==> src/rtl/unidade_desvio.sv <==
// Branch resolution stage: resolves BEQ/BNE through a two-slot (E -> S) backpressured
// pipeline, producing taken decision, next PC, misprediction flush and an error count.
//
// state | meaning
// VAZIO | both stages empty
// SO_E  | only E (compare) holds an instruction
// SO_S  | only S (output) holds a result
// CHEIO | both stages occupied
module unidade_desvio #(
  parameter int LARG = 8
) (
  input  logic            clk,
  input  logic            rst_n,
  input  logic            ent_valido,
  output logic            ent_pronto,
  input  logic            ent_op,
  input  logic [LARG-1:0] ent_a,
  input  logic [LARG-1:0] ent_b,
  input  logic [LARG-1:0] ent_pc,
  input  logic [LARG-1:0] ent_offset,
  input  logic            ent_pred,
  output logic            sai_valido,
  input  logic            sai_pronto,
  output logic            sai_tomado,
  output logic [LARG-1:0] sai_alvo,
  output logic            sai_flush,
  output logic [7:0]      cont_erro
);

  // Encoding chosen so bit 0 is E occupancy and bit 1 is S occupancy.
  typedef enum logic [1:0] {
    VAZIO = 2'b00,
    SO_E  = 2'b01,
    SO_S  = 2'b10,
    CHEIO = 2'b11
  } estado_t;

  estado_t         estado;
  estado_t         estado_prox;

  logic            e_op;
  logic [LARG-1:0] e_a;
  logic [LARG-1:0] e_b;
  logic [LARG-1:0] e_pc;
  logic [LARG-1:0] e_offset;
  logic            e_pred;

  logic            valido_e;
  logic            valido_s;
  logic            igual;
  logic            e_tomado;
  logic [LARG-1:0] pc_seq;
  logic [LARG-1:0] e_alvo;
  logic            e_flush;

  logic            sai_transf;
  logic            squash;
  logic            avanco;
  logic            aceita;
  logic            prox_e;
  logic            prox_s;

  assign valido_e = estado[0];
  assign valido_s = estado[1];

  assign igual    = &(e_a ~^ e_b);
  assign e_tomado = igual ^ e_op;
  assign pc_seq   = e_pc + LARG'(1);
  assign e_alvo   = e_tomado ? pc_seq + e_offset : pc_seq;
  assign e_flush  = e_tomado ^ e_pred;

  // A flushing result leaving S means whatever sits in E came from the wrong path.
  assign sai_transf = valido_s & sai_pronto;
  assign squash     = sai_transf & sai_flush;
  assign avanco     = valido_e & (~valido_s | sai_pronto) & ~squash;
  assign ent_pronto = ~squash & (~valido_e | avanco);
  assign aceita     = ent_valido & ent_pronto;

  assign prox_e = aceita | (valido_e & ~avanco);
  assign prox_s = avanco | (valido_s & ~sai_transf);

  always_comb begin
    estado_prox = estado;
    if (squash) begin
      estado_prox = VAZIO;
    end else begin
      estado_prox = estado_t'({prox_s, prox_e});
    end
  end

  assign sai_valido = valido_s;

  always_ff @(posedge clk or negedge rst_n) begin
    if (!rst_n) begin
      estado     <= VAZIO;
      e_op       <= 1'b0;
      e_a        <= '0;
      e_b        <= '0;
      e_pc       <= '0;
      e_offset   <= '0;
      e_pred     <= 1'b0;
      sai_tomado <= 1'b0;
      sai_alvo   <= '0;
      sai_flush  <= 1'b0;
      cont_erro  <= 8'd0;
    end else begin
      estado <= estado_prox;
      if (aceita) begin
        e_op     <= ent_op;
        e_a      <= ent_a;
        e_b      <= ent_b;
        e_pc     <= ent_pc;
        e_offset <= ent_offset;
        e_pred   <= ent_pred;
      end
      if (avanco) begin
        sai_tomado <= e_tomado;
        sai_alvo   <= e_alvo;
        sai_flush  <= e_flush;
      end
      if (squash && cont_erro != 8'hFF) begin
        cont_erro <= cont_erro + 8'd1;
      end
    end
  end

endmodule

==> config.mk <==
export PLATFORM = ihp-sg13g2
export DESIGN_NAME = unidade_desvio
export DESIGN_NICKNAME = d
export VERILOG_FILES = /design/src/rtl/unidade_desvio.sv
export SDC_FILE = /design/constraint.sdc
export NUM_CORES = 1
export LEC_CHECK = 0
export BUFFER_PORTS_ARGS = -buffer_cell sg13g2_buf_4
export CAP_MARGIN = 20
export CORE_UTILIZATION = 45
export DETAILED_ROUTE_END_ITERATION = 10
export GPL_ROUTABILITY_DRIVEN = 0
export PLACE_DENSITY = 0.7
export SLEW_MARGIN = 20
export SYNTH_ARGS = -nofsm -noshare
export SYNTH_HDL_FRONTEND = slang
export SYNTH_SLANG_ARGS = --single-unit
==> constraint.sdc <==
create_clock -name clk -period 1.5 [get_ports clk]
set_input_delay 0.15 -clock clk [delete_from_list [all_inputs] [get_ports clk]]
set_output_delay 0.15 -clock clk [all_outputs]
set_load 0.05 [all_outputs]
# [Yosys cells after proc, flatten, opt, wreduce, memory -nomap -nowiden]
# Index checks and enable logic that the tools add are counted.
# Widths: inputs -> output; s select.
[totals] reg_bits=54 latch_bits=0 ramBits=0 mem_bits_ro=0 input_bits=38 out_inout_bits=20 wordCells=39 mem_count=0
[classes] add_sub_neg=3 mul=0 div_mod_pow=0 magnitude_cmp=0 eq_ne=1 shift=0 mux=2 bitwise=20 reduce_logical=2
[op_table] op="$add 8x1->8 const B" n=2
[op_table] op="$add 8x8->8" n=1
[op_table] op="$and 1x1->1" n=8
[op_table] op="$mux 8" n=1
[op_table] op="$ne 8x8->1 const B" n=1
[op_table] op="$reduce_and 8->1" n=1
[op_table] op="$xnor 8x8->8" n=1
[op_table] op="$not 1->1" n=5
[op_table] op="$or 1x1->1" n=4
[op_table] op="$mux 2" n=1
[op_table] op="$xor 1x1->1" n=2
[op_table] op="$logic_and 1x1->1" n=1

# [Longest topological paths before layout]
# Gate-level depths: netlist (run 1).
[logic_depth] ltp_word=9 ltp_mapped=9 mapped_depth_nobuf=7

# [Least setup slack after synthesis (run 1)]
# OpenSTA, ideal clock, no wires.
[synth_path] path_kind="register to register" startpoint="register sai_flush" endpoint="register e_pc[1]" setup_ns=0.123 arrival_ns=1.337 required_ns=1.377 setup_slack_ns=0.041 path_stages_with_launch=7 n_path_buf=2 period_less_slack_ns=1.459 cell_sequence="dfrbpq_1 -> mux2_1 -> nand2_1 -> and2_1 -> buf_1 -> buf_1 -> mux2_2"
[synth_via] elab_chain_len=6
[synth_rtl] element="from (decl)" line="26" source="output logic sai_flush,"
[synth_rtl] element="from (signal assigned)" line="119" source="sai_flush <= e_flush;"
[synth_rtl] element="$and 1x1->1 *" line="74" source="assign squash = sai_transf & sai_flush;"
[synth_rtl] element="$not 1->1 *" line="75, 76"
[synth_rtl] element="$and 1x1->1" line="75" source="assign avanco = valido_e & (~valido_s | sai_pronto) & ~squash;"
[synth_rtl] element="$or 1x1->1" line="76" source="assign ent_pronto = ~squash & (~valido_e | avanco);"
[synth_rtl] element="$and 1x1->1 *" line="76"
[synth_rtl] element="named net ent_pronto" line="15" source="output logic ent_pronto,"
[synth_rtl] element="$and 1x1->1 *" line="77" source="assign aceita = ent_valido & ent_pronto;"
[synth_rtl] element="to (signal assigned)" line="112" source="e_pc <= ent_pc;"
[synth_rtl] element="to (decl)" line="44" source="logic [LARG-1:0] e_pc;"
# The timed path passes the listed nets; every way through them passes the cells marked *.
# A chain may end at the register's enable or synchronous reset.

# [Worst setup path after layout (run 1)]
[layout_path] startpoint="register e_offset[0]" endpoint="register sai_alvo[7]"
[layout_via] elab_chain_len=2
[layout_rtl] element="from (decl)" line="45" source="logic [LARG-1:0] e_offset;"
[layout_rtl] element="from (signal assigned)" line="113" source="e_offset <= ent_offset;"
[layout_rtl] element="$add 8x8->8" line="69" source="assign e_alvo = e_tomado ? pc_seq + e_offset : pc_seq;"
[layout_rtl] element="$mux 8" line="69"
[layout_rtl] element="to (signal assigned)" line="118" source="sai_alvo <= e_alvo;"
[layout_rtl] element="to (decl)" line="25" source="output logic [LARG-1:0] sai_alvo,"
# No other way between the ends.

==> qor.csv, run 1 <==
stage;metric;value;unit
outcome;status;completed;
drt;Post-DRT Antenna Nets;0;
drt;Metal3 routed WL;4410;um
drt;# DRC;0;
synth;Top FF cell, synth;dfrbpq_1;
sta;Final setup viols;0;
placed_design;Placed Area;0.00617;sq mm
critical_path;critical path startpoint category;register;
floorplanning;core area;0.0115;sq mm
global_route;largest net degree at the start of global routing;9;
synth;Syn Nets;324;
synth;#FFs+latches synth;54;
synth;Post-synth top cells;54 x dfrbpq_1, 32 x mux2_1, 32 x nand2_1;
global_route;global-route usage over all layers;0.0635;
worst_hold_path;Min-Delay Path Class;in2reg;
sta;Worst slew margin;0.898;
sta;min Tclk post-route;1.43;ns
sta;RSZ-0062 raised after global routing;true;
drt;Total Wirelength;9360;um
critical_path;required time worst endpoint;1.62;ns
synth;Synth top area share;0.495;
synth;yosys warns;1;
global_route;total grt overflow;0;
synth;Yosys cell types;34;
clock_network;CTS tree;built;
floorplanning;Initial Util;0.466;
cells_and_area;Layout area overhead;18.7;%
synth;Synth area leader;dfrbpq_1;
floorplanning;Rows;28;
drt;max layer used;Metal4;
sta;fmax;700;MHz
global_route;initial antenna violation count;0;
synth;count leader, synth;dfrbpq_1;
floorplanning;die span in y;144;um
sta;max-fanout violation count;0;
floorplanning;Die Width;144;um
clock_network;clock insertion delay at the later pin of the skew report;0.24;ns
cells_and_area;# diodes;0;
synth;cells after synthesis;286;
pwr;Peak VDD IR;0.0119;V
clock_network;hold_buf cts;0;
floorplanning;Tapcells;0;
sta;Worst Skew;0.00860;ns
placed_design;Detailed Place HPWL;7410;um
synth;post-synthesis sequential area ratio;0.495;
clock_network;total CTS buffers;9;
floorplanning;Top-Level Pins;58;
drt;wire per inst;25.2;um
clock_network;Clock Root Buffer;buf_4;
clock_network;Reg clk slew, reported paths;0.06;ns
clock_network;clock sinks;54;
global_route;number of global-route vias before repair;2330;
cells_and_area;Final nets;410;
synth;Synth Area per Inst;18.7;sq um
synth;main area contributors after synthesis;dfrbpq_1 49%, mux2_1 11%, xnor2_1 6.2%;
drt;via/cell ratio;6.08;
cells_and_area;final instance area;0.00634;sq mm
job;max-cap violations;0;
sta;Slew @ Worst Pin;0.256;ns
pwr;PwrDens;801;mW/mm^2
cells_and_area;share of layout cells above drive strength 1;0.245;
critical_path;crit path DAT;1.55;ns
drt;DRT Pass-1 Iters;4;
floorplanning;die area;0.0207;sq mm
drt;DR iter-0 viols;118;
pwr;static leakage;0.359;uW
critical_path;Crit Path Max Fanout;5;
critical_path;Critical Path End Type;register;
drt;DR vias;2262;
sta;Final Max Slew Viols;0;
global_route;first-pass GRT wire length;15000;um
synth;synthesized area;0.00535;sq mm
cells_and_area;filler cell count in the final layout;641;
sta;final clock period utilization by the worst path;0.952;
drt;wire length on Metal2;4760;um
critical_path;Crit Path Category;reg2reg;
drt;WL Metal4;187;um
placed_design;port bufs;57;
clock_network;H-tree Lvls;3;
sta;Fin. Hold Viols;0;
sta;final hold slack;0.0639;ns
clock_network;CTS max path bufs;2;
sequential cells by signal (all words and copies together) (netlist names):
name and count:
e_a 8, sai_tomado 1, e_pc 8, e_pred 1
e_b 8, cont_erro 8, sai_alvo 8, estado 2
sai_flush 1, e_op 1, e_offset 8
worst max-delay path, stage by stage (launching register included):
cell	delay (ns)
dfrbpq_2	0.21
o21ai_1	0.09
a221oi_1	0.18
buf_2	0.15
a21oi_1	0.09
nor4_1	0.20
o21ai_1	0.14
mux2_1	0.16
nand4_1	0.09
routing by layer:
| metal | GRT usage | vias up |
|---|---|---|
| Metal5 | 0 | - |
| Metal4 | 0.000440 | 0 |
| Metal3 | 0.108 | 25 |
| Metal1 | - | 1222 |
| Metal2 | 0.150 | 1015 |
final timing paths:
kind	cells after the start	startpoint	end	slack (ns)
worst max-delay path	8	e_offset[0]	sai_alvo[7]	0.07
worst min-delay path	3	ent_offset[4]	e_offset[4]	0.06
worst max register to register	8	e_offset[0]	sai_alvo[7]	0.07
worst min register to register	2	sai_alvo[4]	sai_alvo[4]	0.29
max in group asynchronous	3	rst_n	e_a[5]	0.90
min in group asynchronous	1	rst_n	e_pc[4]	0.11
where the power goes:
group,total (uW),switching (uW),internal [uW]
registers,2780,251,2520
clock network,531,305,225
logic,1780,966,811
per-stage QoR:
| stage | TNS [ns] | worst slack, ns | util | total power (uW) | cells |
|---|---|---|---|---|---|
| 2_1_floorplan | 0 | 0.0405 | - | 4070 | 286 |
| 3_3_place_gp | 0 | 0.0629 | 0.537 | 4510 | 359 |
| 3_5_place_dp | 0 | 0.00515 | 0.537 | 4550 | 359 |
| 4_1_cts | 0 | 0.00839 | 0.549 | 5090 | 370 |
| 5_1_grt | -0.0926 | -0.0326 | 0.553 | 5350 | 372 |
| 6_report | 0 | 0.0724 | 0.553 | 5080 | 372 |
timing repair:
item | CTS | global route
endpoints found under the hold margin | 0 | 0
endpoints found under the setup margin | 0 | 7
setup buffers | 0 | 2
gates resized for setup | 0 | 9
cells by family after synthesis:
family,after synthesis,synth area share
simple gates,97,0.165
compound gates,55,0.104
flops,54,0.495
mux,33,0.112
xor+xnor,25,0.0679
buf+inv,22,0.0557
cells in the final DEF, fill, tap and decap left out, types with 2 or more instances in the layout:
cell	count
mux2_1	32
buf_2	8
dfrbpq_2	5
nand3_1	8
nand2_1	32
buf_1	23
and2_1	6
a22oi_1	3
xor2_1	2
inv_1	8
nand3b_1	4
nor2_1	13
nand4_1	8
buf_4	68
a21o_1	6
a221oi_1	4
dfrbpq_1	49
nor4_1	2
a21oi_2	2
a21oi_1	17
o21ai_1	23
or3_1	4
xnor2_1	23
nor3_1	12
final cells by class:
type	count	area [sq um]	area share
sequential	54	2650	0.418
clock inverter	2	10.9	0.00172
timing repair buffer	90	1100	0.173
multi-input combinational	210	2410	0.380
clock buffer	9	131	0.0206
inverter	7	39.9	0.00629
Note: power is estimated with default switching activity, not from simulation.
==> run 2: changes to the inputs <==
--- a/config.mk
+++ b/config.mk
@@ -7,10 +7,10 @@
 export LEC_CHECK = 0
 export BUFFER_PORTS_ARGS = -buffer_cell sg13g2_buf_4
 export CAP_MARGIN = 20
-export CORE_UTILIZATION = 45
+export CORE_UTILIZATION = 51
 export DETAILED_ROUTE_END_ITERATION = 10
 export GPL_ROUTABILITY_DRIVEN = 0
-export PLACE_DENSITY = 0.7
+export PLACE_DENSITY = 0.78
 export SLEW_MARGIN = 20
 export SYNTH_ARGS = -nofsm -noshare
 export SYNTH_HDL_FRONTEND = slang
==> qor.csv, run 2 (same netlist as run 1, synthesis figures left out) <==
stage;metric;value;unit;change
pwr;Peak VDD IR;0.00557;V;-53%
pwr;sequential power share;0.544;;-0.002
global_route;total grt overflow;0;;unchanged
job;max-cap violations;0;;unchanged
critical_path;required time worst endpoint;1.62;ns;about the same
worst_hold_path;Min-Delay Path Class;in2reg;;
critical_path;Critical Path End Type;register;;
drt;DR iter-0 viols;138;;+17%
clock_network;clock sinks;54;;unchanged
sta;Worst Skew;0.00613;ns;-0.00247 ns
clock_network;H-tree Lvls;3;;unchanged
drt;Post-DRT Antenna Nets;0;;unchanged
clock_network;CTS tree;built;;
clock_network;Reg clk slew, reported paths;0.05;ns;about the same
critical_path;Crit Path Category;reg2reg;;
cells_and_area;Final nets;415;;+1.2%
clock_network;hold_buf cts;0;;unchanged
floorplanning;Rows;26;;-7.1%
floorplanning;Tapcells;0;;unchanged
floorplanning;Top-Level Pins;58;;unchanged
cells_and_area;commonest non-fill, non-tap cell in the layout;buf_4;;
floorplanning;die span in y;137;um;-4.6%
cells_and_area;Cell Count, Final, Fillers Out;377;;+1.3%
drt;DRT Pass-1 Iters;4;;unchanged
clock_network;clock insertion delay at the later pin of the skew report;0.24;ns;about the same
sta;max-fanout violation count;0;;unchanged
sta;Final setup viols;0;;unchanged
global_route;number of global-route vias before repair;2305;;-1.1%
cells_and_area;# diodes;0;;unchanged
pwr;Psw;1520;uW;+0.12%
global_route;global-route usage over all layers;0.0676;;+0.00402
floorplanning;core area;0.0100;sq mm;-13%
placed_design;Inst Count DP;359;;unchanged
clock_network;Clock Root Buffer;buf_4;;
placed_design;port bufs;57;;unchanged
critical_path;crit path buf inv count;1;;unchanged
sta;Fin. Hold Viols;0;;unchanged
pwr;clock share of power;0.100;;-0.004
critical_path;crit path DAT;1.54;ns;about the same
pwr;total power;5130;uW;+0.93%
critical_path;Worst path most repeated cell;o21ai_1;;
drt;DR vias;2319;;+2.5%
critical_path;slowest stage delay, CP;0.22;ns;about the same
critical_path;critical path startpoint category;register;;
critical_path;Crit path max-delay family;compound AO/OA/AOI/OAI gates;;
clock_network;total CTS buffers;9;;unchanged
cells_and_area;Layout area overhead;21.0;%;
critical_path;worst path cell trace;o21ai_1, a221oi_1, buf_2, a21oi_1, nor4_1, o21ai_1, mux2_1, nand4_1;;
floorplanning;die area;0.0189;sq mm;-9.0%
pwr;static leakage;0.261;uW;-27%
global_route;largest net degree at the start of global routing;9;;unchanged
critical_path;Crit Path Max Fanout;6;;+1
sta;Worst slew margin;0.866;;-0.0323
sta;RSZ-0062 raised after global routing;true;;
sta;Fin Setup TNS;0;ns;unchanged
pwr;Sw Share;0.297;;-0.00239
cells_and_area;most frequent cells in the layout;68 x buf_4, 43 x dfrbpq_1, 32 x nand2_1, 32 x mux2_1, 28 x buf_1;;
pwr;Comb pwr share;0.356;;+0.006
outcome;status;completed;;
drt;Total Wirelength;9220;um;-1.5%
global_route;first-pass GRT wire length;14800;um;-1.8%
floorplanning;Die Width;137;um;-4.6%
drt;via/cell ratio;6.15;;+1.2%
drt;wire per inst;24.4;um;-2.8%
sta;Final Max Slew Viols;0;;unchanged
global_route;initial antenna violation count;0;;unchanged
pwr;internal power;3610;uW;+1.3%
clock_network;CTS max path bufs;2;;unchanged
cells_and_area;final core utilization;0.647;;+0.0945
sta;Slew @ Worst Pin;0.337;ns;+0.0810 ns
critical_path;Worst path slowest cell;dfrbpq_2;;
sta;fmax;705;MHz;+0.61%
sta;final clock period utilization by the worst path;0.946;;-0.00578
sta;final worst slack;0.0811;ns;+0.00867 ns
pwr;PwrDens;793;mW/mm^2;-1.1%
cells_and_area;share of layout cells above drive strength 1;0.273;;+0.0286
floorplanning;Initial Util;0.535;;+0.0689
sta;min Tclk post-route;1.42;ns;-0.00867 ns
drt;# DRC;0;;unchanged
placed_design;Setup Slack @ Placement;-0.00572;ns;-0.0109 ns
placed_design;Detailed Place HPWL;7300;um;-1.5%
-- run 2: cell count changes in the layout (fill, tap and decap cells not counted), moves of 2 or more --
cell / previous run / this run
nor3_1: 12 / 10
dfrbpq_2: 5 / 11
buf_2: 8 / 5
buf_1: 23 / 28
buf_8: 0 / 3
nor3_2: 1 / 3
dfrbpq_1: 49 / 43
-- run 2: worst paths after layout --
| check | startpoint | endpoint | slack, ns | cells past startpoint |
|---|---|---|---|---|
| max | e_pc[0] | sai_alvo[7] | 0.08 | 8 |
| min | ent_pc[5] | e_pc[5] | 0.07 | 3 |
| max reg2reg | e_pc[0] | sai_alvo[7] | 0.08 | 8 |
| min reg2reg | sai_alvo[4] | sai_alvo[4] | 0.29 | 2 |
| max in group asynchronous | rst_n | e_b[1] | 0.90 | 3 |
| min in group asynchronous | rst_n | e_pc[6] | 0.12 | 1 |
-- run 2: power groups by stage --
| stage | Clock, uW | Sequential, uW | Combinational, uW |
|---|---|---|---|
| floorplan | 0 | 3030 | 1040 |
| global placement | 0 | 2790 | 1750 |
| detailed placement | 0 | 2800 | 1780 |
| CTS | 529 | 2770 | 1790 |
| global route | 571 | 2840 | 1980 |
| finish | 511 | 2790 | 1830 |
-- run 2: timing repair --
item,in CTS,in global routing
endpoints found under the setup margin,2,5
cloned,0,0
setup buffers,0,7
pin swaps,0,11
gates resized for setup,2,20
-- run 2: cell type report --
cell class | count | area (sq um)
flip-flops and latches | 54 | 2670
inverters | 7 | 39.9
clock buffers | 9 | 131
multi-input cells | 210 | 2450
fillers | 515 | 3530
repair buffers | 95 | 1180
clock inverters | 2 | 10.9
-- run 2: worst reg2reg max path, stage delays in order (launching register included) --
cell and delay (ns):
dfrbpq_2 0.22, o21ai_1 0.12, a221oi_1 0.16, buf_2 0.14, a21oi_1 0.11, nor4_1 0.16, o21ai_1 0.14, mux2_1 0.16
nand4_1 0.09
-- run 2: stage by stage --
step           hold WS [ns]  cell area, sq um
2_1_floorplan         0.246              5350
3_3_place_gp          0.274              6210
3_5_place_dp          0.282              6210
4_1_cts              0.0620              6360
5_1_grt              0.0639              6470
6_report             0.0720              6470
-- run 2: routing by layer --
metal   up-vias  track usage  routed length (um)
Metal5        -            0                   0
Metal4        0     0.000975                 305
Metal3       58        0.108                4150
Metal2     1022        0.169                4760
Metal1     1239            -                   -
==> run 3: changes to the inputs <==
--- a/config.mk
+++ b/config.mk
@@ -7,10 +7,11 @@
 export LEC_CHECK = 0
 export BUFFER_PORTS_ARGS = -buffer_cell sg13g2_buf_4
 export CAP_MARGIN = 20
-export CORE_UTILIZATION = 51
+export CORE_UTILIZATION = 52
+export CTS_BUF_LIST = sg13g2_buf_8
 export DETAILED_ROUTE_END_ITERATION = 10
 export GPL_ROUTABILITY_DRIVEN = 0
-export PLACE_DENSITY = 0.78
+export PLACE_DENSITY = 0.79
 export SLEW_MARGIN = 20
 export SYNTH_ARGS = -nofsm -noshare
 export SYNTH_HDL_FRONTEND = slang
==> qor.csv, run 3 (same netlist as run 1, synthesis figures left out) <==
stage;metric;value;unit;change
outcome;status;completed;;
drt;wire per inst;23.7;um;-3.1%
clock_network;total CTS buffers;9;;unchanged
critical_path;Crit path max-delay family;simple AND/OR/NAND/NOR gates;;
pwr;static leakage;0.261;uW;+0.21%
clock_network;hold_buf cts;0;;unchanged
floorplanning;Rows;26;;unchanged
sta;final clock period utilization by the worst path;0.948;;+0.00217
global_route;total grt overflow;0;;unchanged
drt;via/cell ratio;5.89;;-4.3%
floorplanning;die span in y;136;um;-0.72%
global_route;initial antenna violation count;0;;unchanged
critical_path;crit path DAT;1.47;ns;-0.07 ns
drt;DRT Pass-1 Iters;4;;unchanged
cells_and_area;Final nets;417;;+0.48%
job;max-cap violations;0;;unchanged
global_route;global-route usage over all layers;0.0690;;+0.00148
clock_network;Reg clk slew, reported paths;0.03;ns;-0.02 ns
global_route;largest net degree at the start of global routing;9;;unchanged
critical_path;Crit Path Category;reg2reg;;
placed_design;Detailed Place HPWL;7200;um;-1.3%
clock_network;Clock Root Buffer;buf_8;;
drt;DR iter-0 viols;75;;-46%
pwr;Peak VDD IR;0.0119;V;+110%
cells_and_area;filler cell count in the final layout;482;;-6.4%
sta;fmax;703;MHz;-0.23%
cells_and_area;# diodes;0;;unchanged
cells_and_area;Layout area overhead;20.7;%;
sta;min Tclk post-route;1.42;ns;+0.00325 ns
floorplanning;die area;0.0186;sq mm;-1.4%
placed_design;Inst Count DP;366;;+1.9%
clock_network;clock insertion delay at the later pin of the skew report;0.17;ns;-0.07 ns
cells_and_area;share of layout cells above drive strength 1;0.224;;-0.0489
clock_network;H-tree Lvls;3;;unchanged
clock_network;clock sinks;54;;unchanged
cells_and_area;most frequent cells in the layout;57 x buf_4, 52 x dfrbpq_1, 33 x buf_1, 32 x mux2_1, 31 x nand2_1;;
sta;RSZ-0062 raised after global routing;true;;
global_route;first-pass GRT wire length;14200;um;-4.0%
critical_path;Critical Path End Type;register;;
pwr;PwrDens;826;mW/mm^2;+4.2%
critical_path;required time worst endpoint;1.55;ns;-0.07 ns
sta;Slew @ Worst Pin;0.250;ns;-0.0872 ns
floorplanning;Initial Util;0.540;;+0.00509
clock_network;CTS tree;built;;
drt;Post-DRT Antenna Nets;0;;unchanged
sta;Final setup viols;0;;unchanged
floorplanning;Tapcells;0;;unchanged
placed_design;port bufs;57;;unchanged
sta;Fin. Hold Viols;0;;unchanged
floorplanning;core area;0.00991;sq mm;-0.94%
floorplanning;Die Width;136;um;-0.72%
cells_and_area;commonest non-fill, non-tap cell in the layout;buf_4;;
critical_path;Crit Path Max Fanout;6;;unchanged
sta;Final Max Slew Viols;0;;unchanged
drt;# DRC;0;;unchanged
cells_and_area;Cell Count, Final, Fillers Out;379;;+0.53%
cells_and_area;final core utilization;0.651;;+0.00415
sta;max-fanout violation count;0;;unchanged
drt;DR vias;2231;;-3.8%
critical_path;slowest stage delay, CP;0.21;ns;about the same
global_route;number of global-route vias before repair;2307;;+0.087%
critical_path;Worst path slowest cell;dfrbpq_2;;
sta;Worst Skew;0.00327;ns;-0.00286 ns
floorplanning;Top-Level Pins;58;;unchanged
drt;Total Wirelength;8980;um;-2.6%
clock_network;CTS max path bufs;2;;unchanged
critical_path;crit path buf inv count;1;;unchanged
critical_path;worst path cell trace;buf_1, nand3_1, a22oi_1, a21oi_2, nor4_1, o21ai_1, mux2_1, nand4_1;;
worst_hold_path;Min-Delay Path Class;in2reg;;
critical_path;critical path startpoint category;register;;
sta;Worst slew margin;0.900;;+0.0348
==> run 3: stage by stage <==
step	setup slack, ns	hold slack (ns)	TNS, ns	cell area, sq um	power, uW
2_1_floorplan	0.0405	0.246	0	5350	4070
3_3_place_gp	0.0690	0.274	0	6190	4500
3_5_place_dp	0.0210	0.280	0	6200	4550
4_1_cts	0.0127	0.123	0	6420	5340
5_1_grt	-0.00488	0.119	-0.00488	6450	5600
6_report	0.0778	0.131	0	6450	5330
==> run 3: worst min-delay path: cells and delay by family <==
family                 cells  cell delay, ns
AOI/OAI and AO/OA          1            0.04
buffers and inverters      1            0.06
and+or+nand+nor            1            0.03
==> run 3: layer usage <==
layer	routed length [um]	GRT usage
Metal4	267	0.00280
Metal3	4140	0.113
Metal2	4570	0.166
Metal5	0	0
==> run 3: timing repair <==
item / 4_1_cts / 5_1_grt
gates resized for setup: 0 / 7
setup buffers: 0 / 2
endpoints found under the setup margin: 0 / 4
==> run 3: layout make-up <==
cell class / count / area (sq um) / share of cell area
clock buffer: 9 / 212 / 0.0329
clock inverter: 2 / 10.9 / 0.00169
inverter: 7 / 39.9 / 0.00619
multi-input combinational: 210 / 2410 / 0.373
sequential: 54 / 2650 / 0.411
timing repair buffer: 97 / 1130 / 0.175
==> run 3: path summary, 6_finish.rpt <==
path | slack, ns | endpoint | startpoint | depth (start not counted)
worst max-delay path | 0.08 | sai_alvo[7] | e_pc[2] | 8
worst min-delay path | 0.13 | e_offset[3] | ent_offset[3] | 3
worst max register to register | 0.08 | sai_alvo[7] | e_pc[2] | 8
worst min register to register | 0.28 | sai_alvo[4] | sai_alvo[4] | 2
max in group asynchronous | 0.76 | e_b[5] | rst_n | 4
min in group asynchronous | 0.19 | estado[0] | rst_n | 1
==> run 3: power breakdown <==
| part | total, uW | internal (uW) | switching (uW) |
|---|---|---|---|
| clock | 769 | 445 | 324 |
| sequential | 2780 | 2530 | 249 |
| combinational | 1780 | 810 | 969 |
| total | 5330 | 3790 | 1540 |
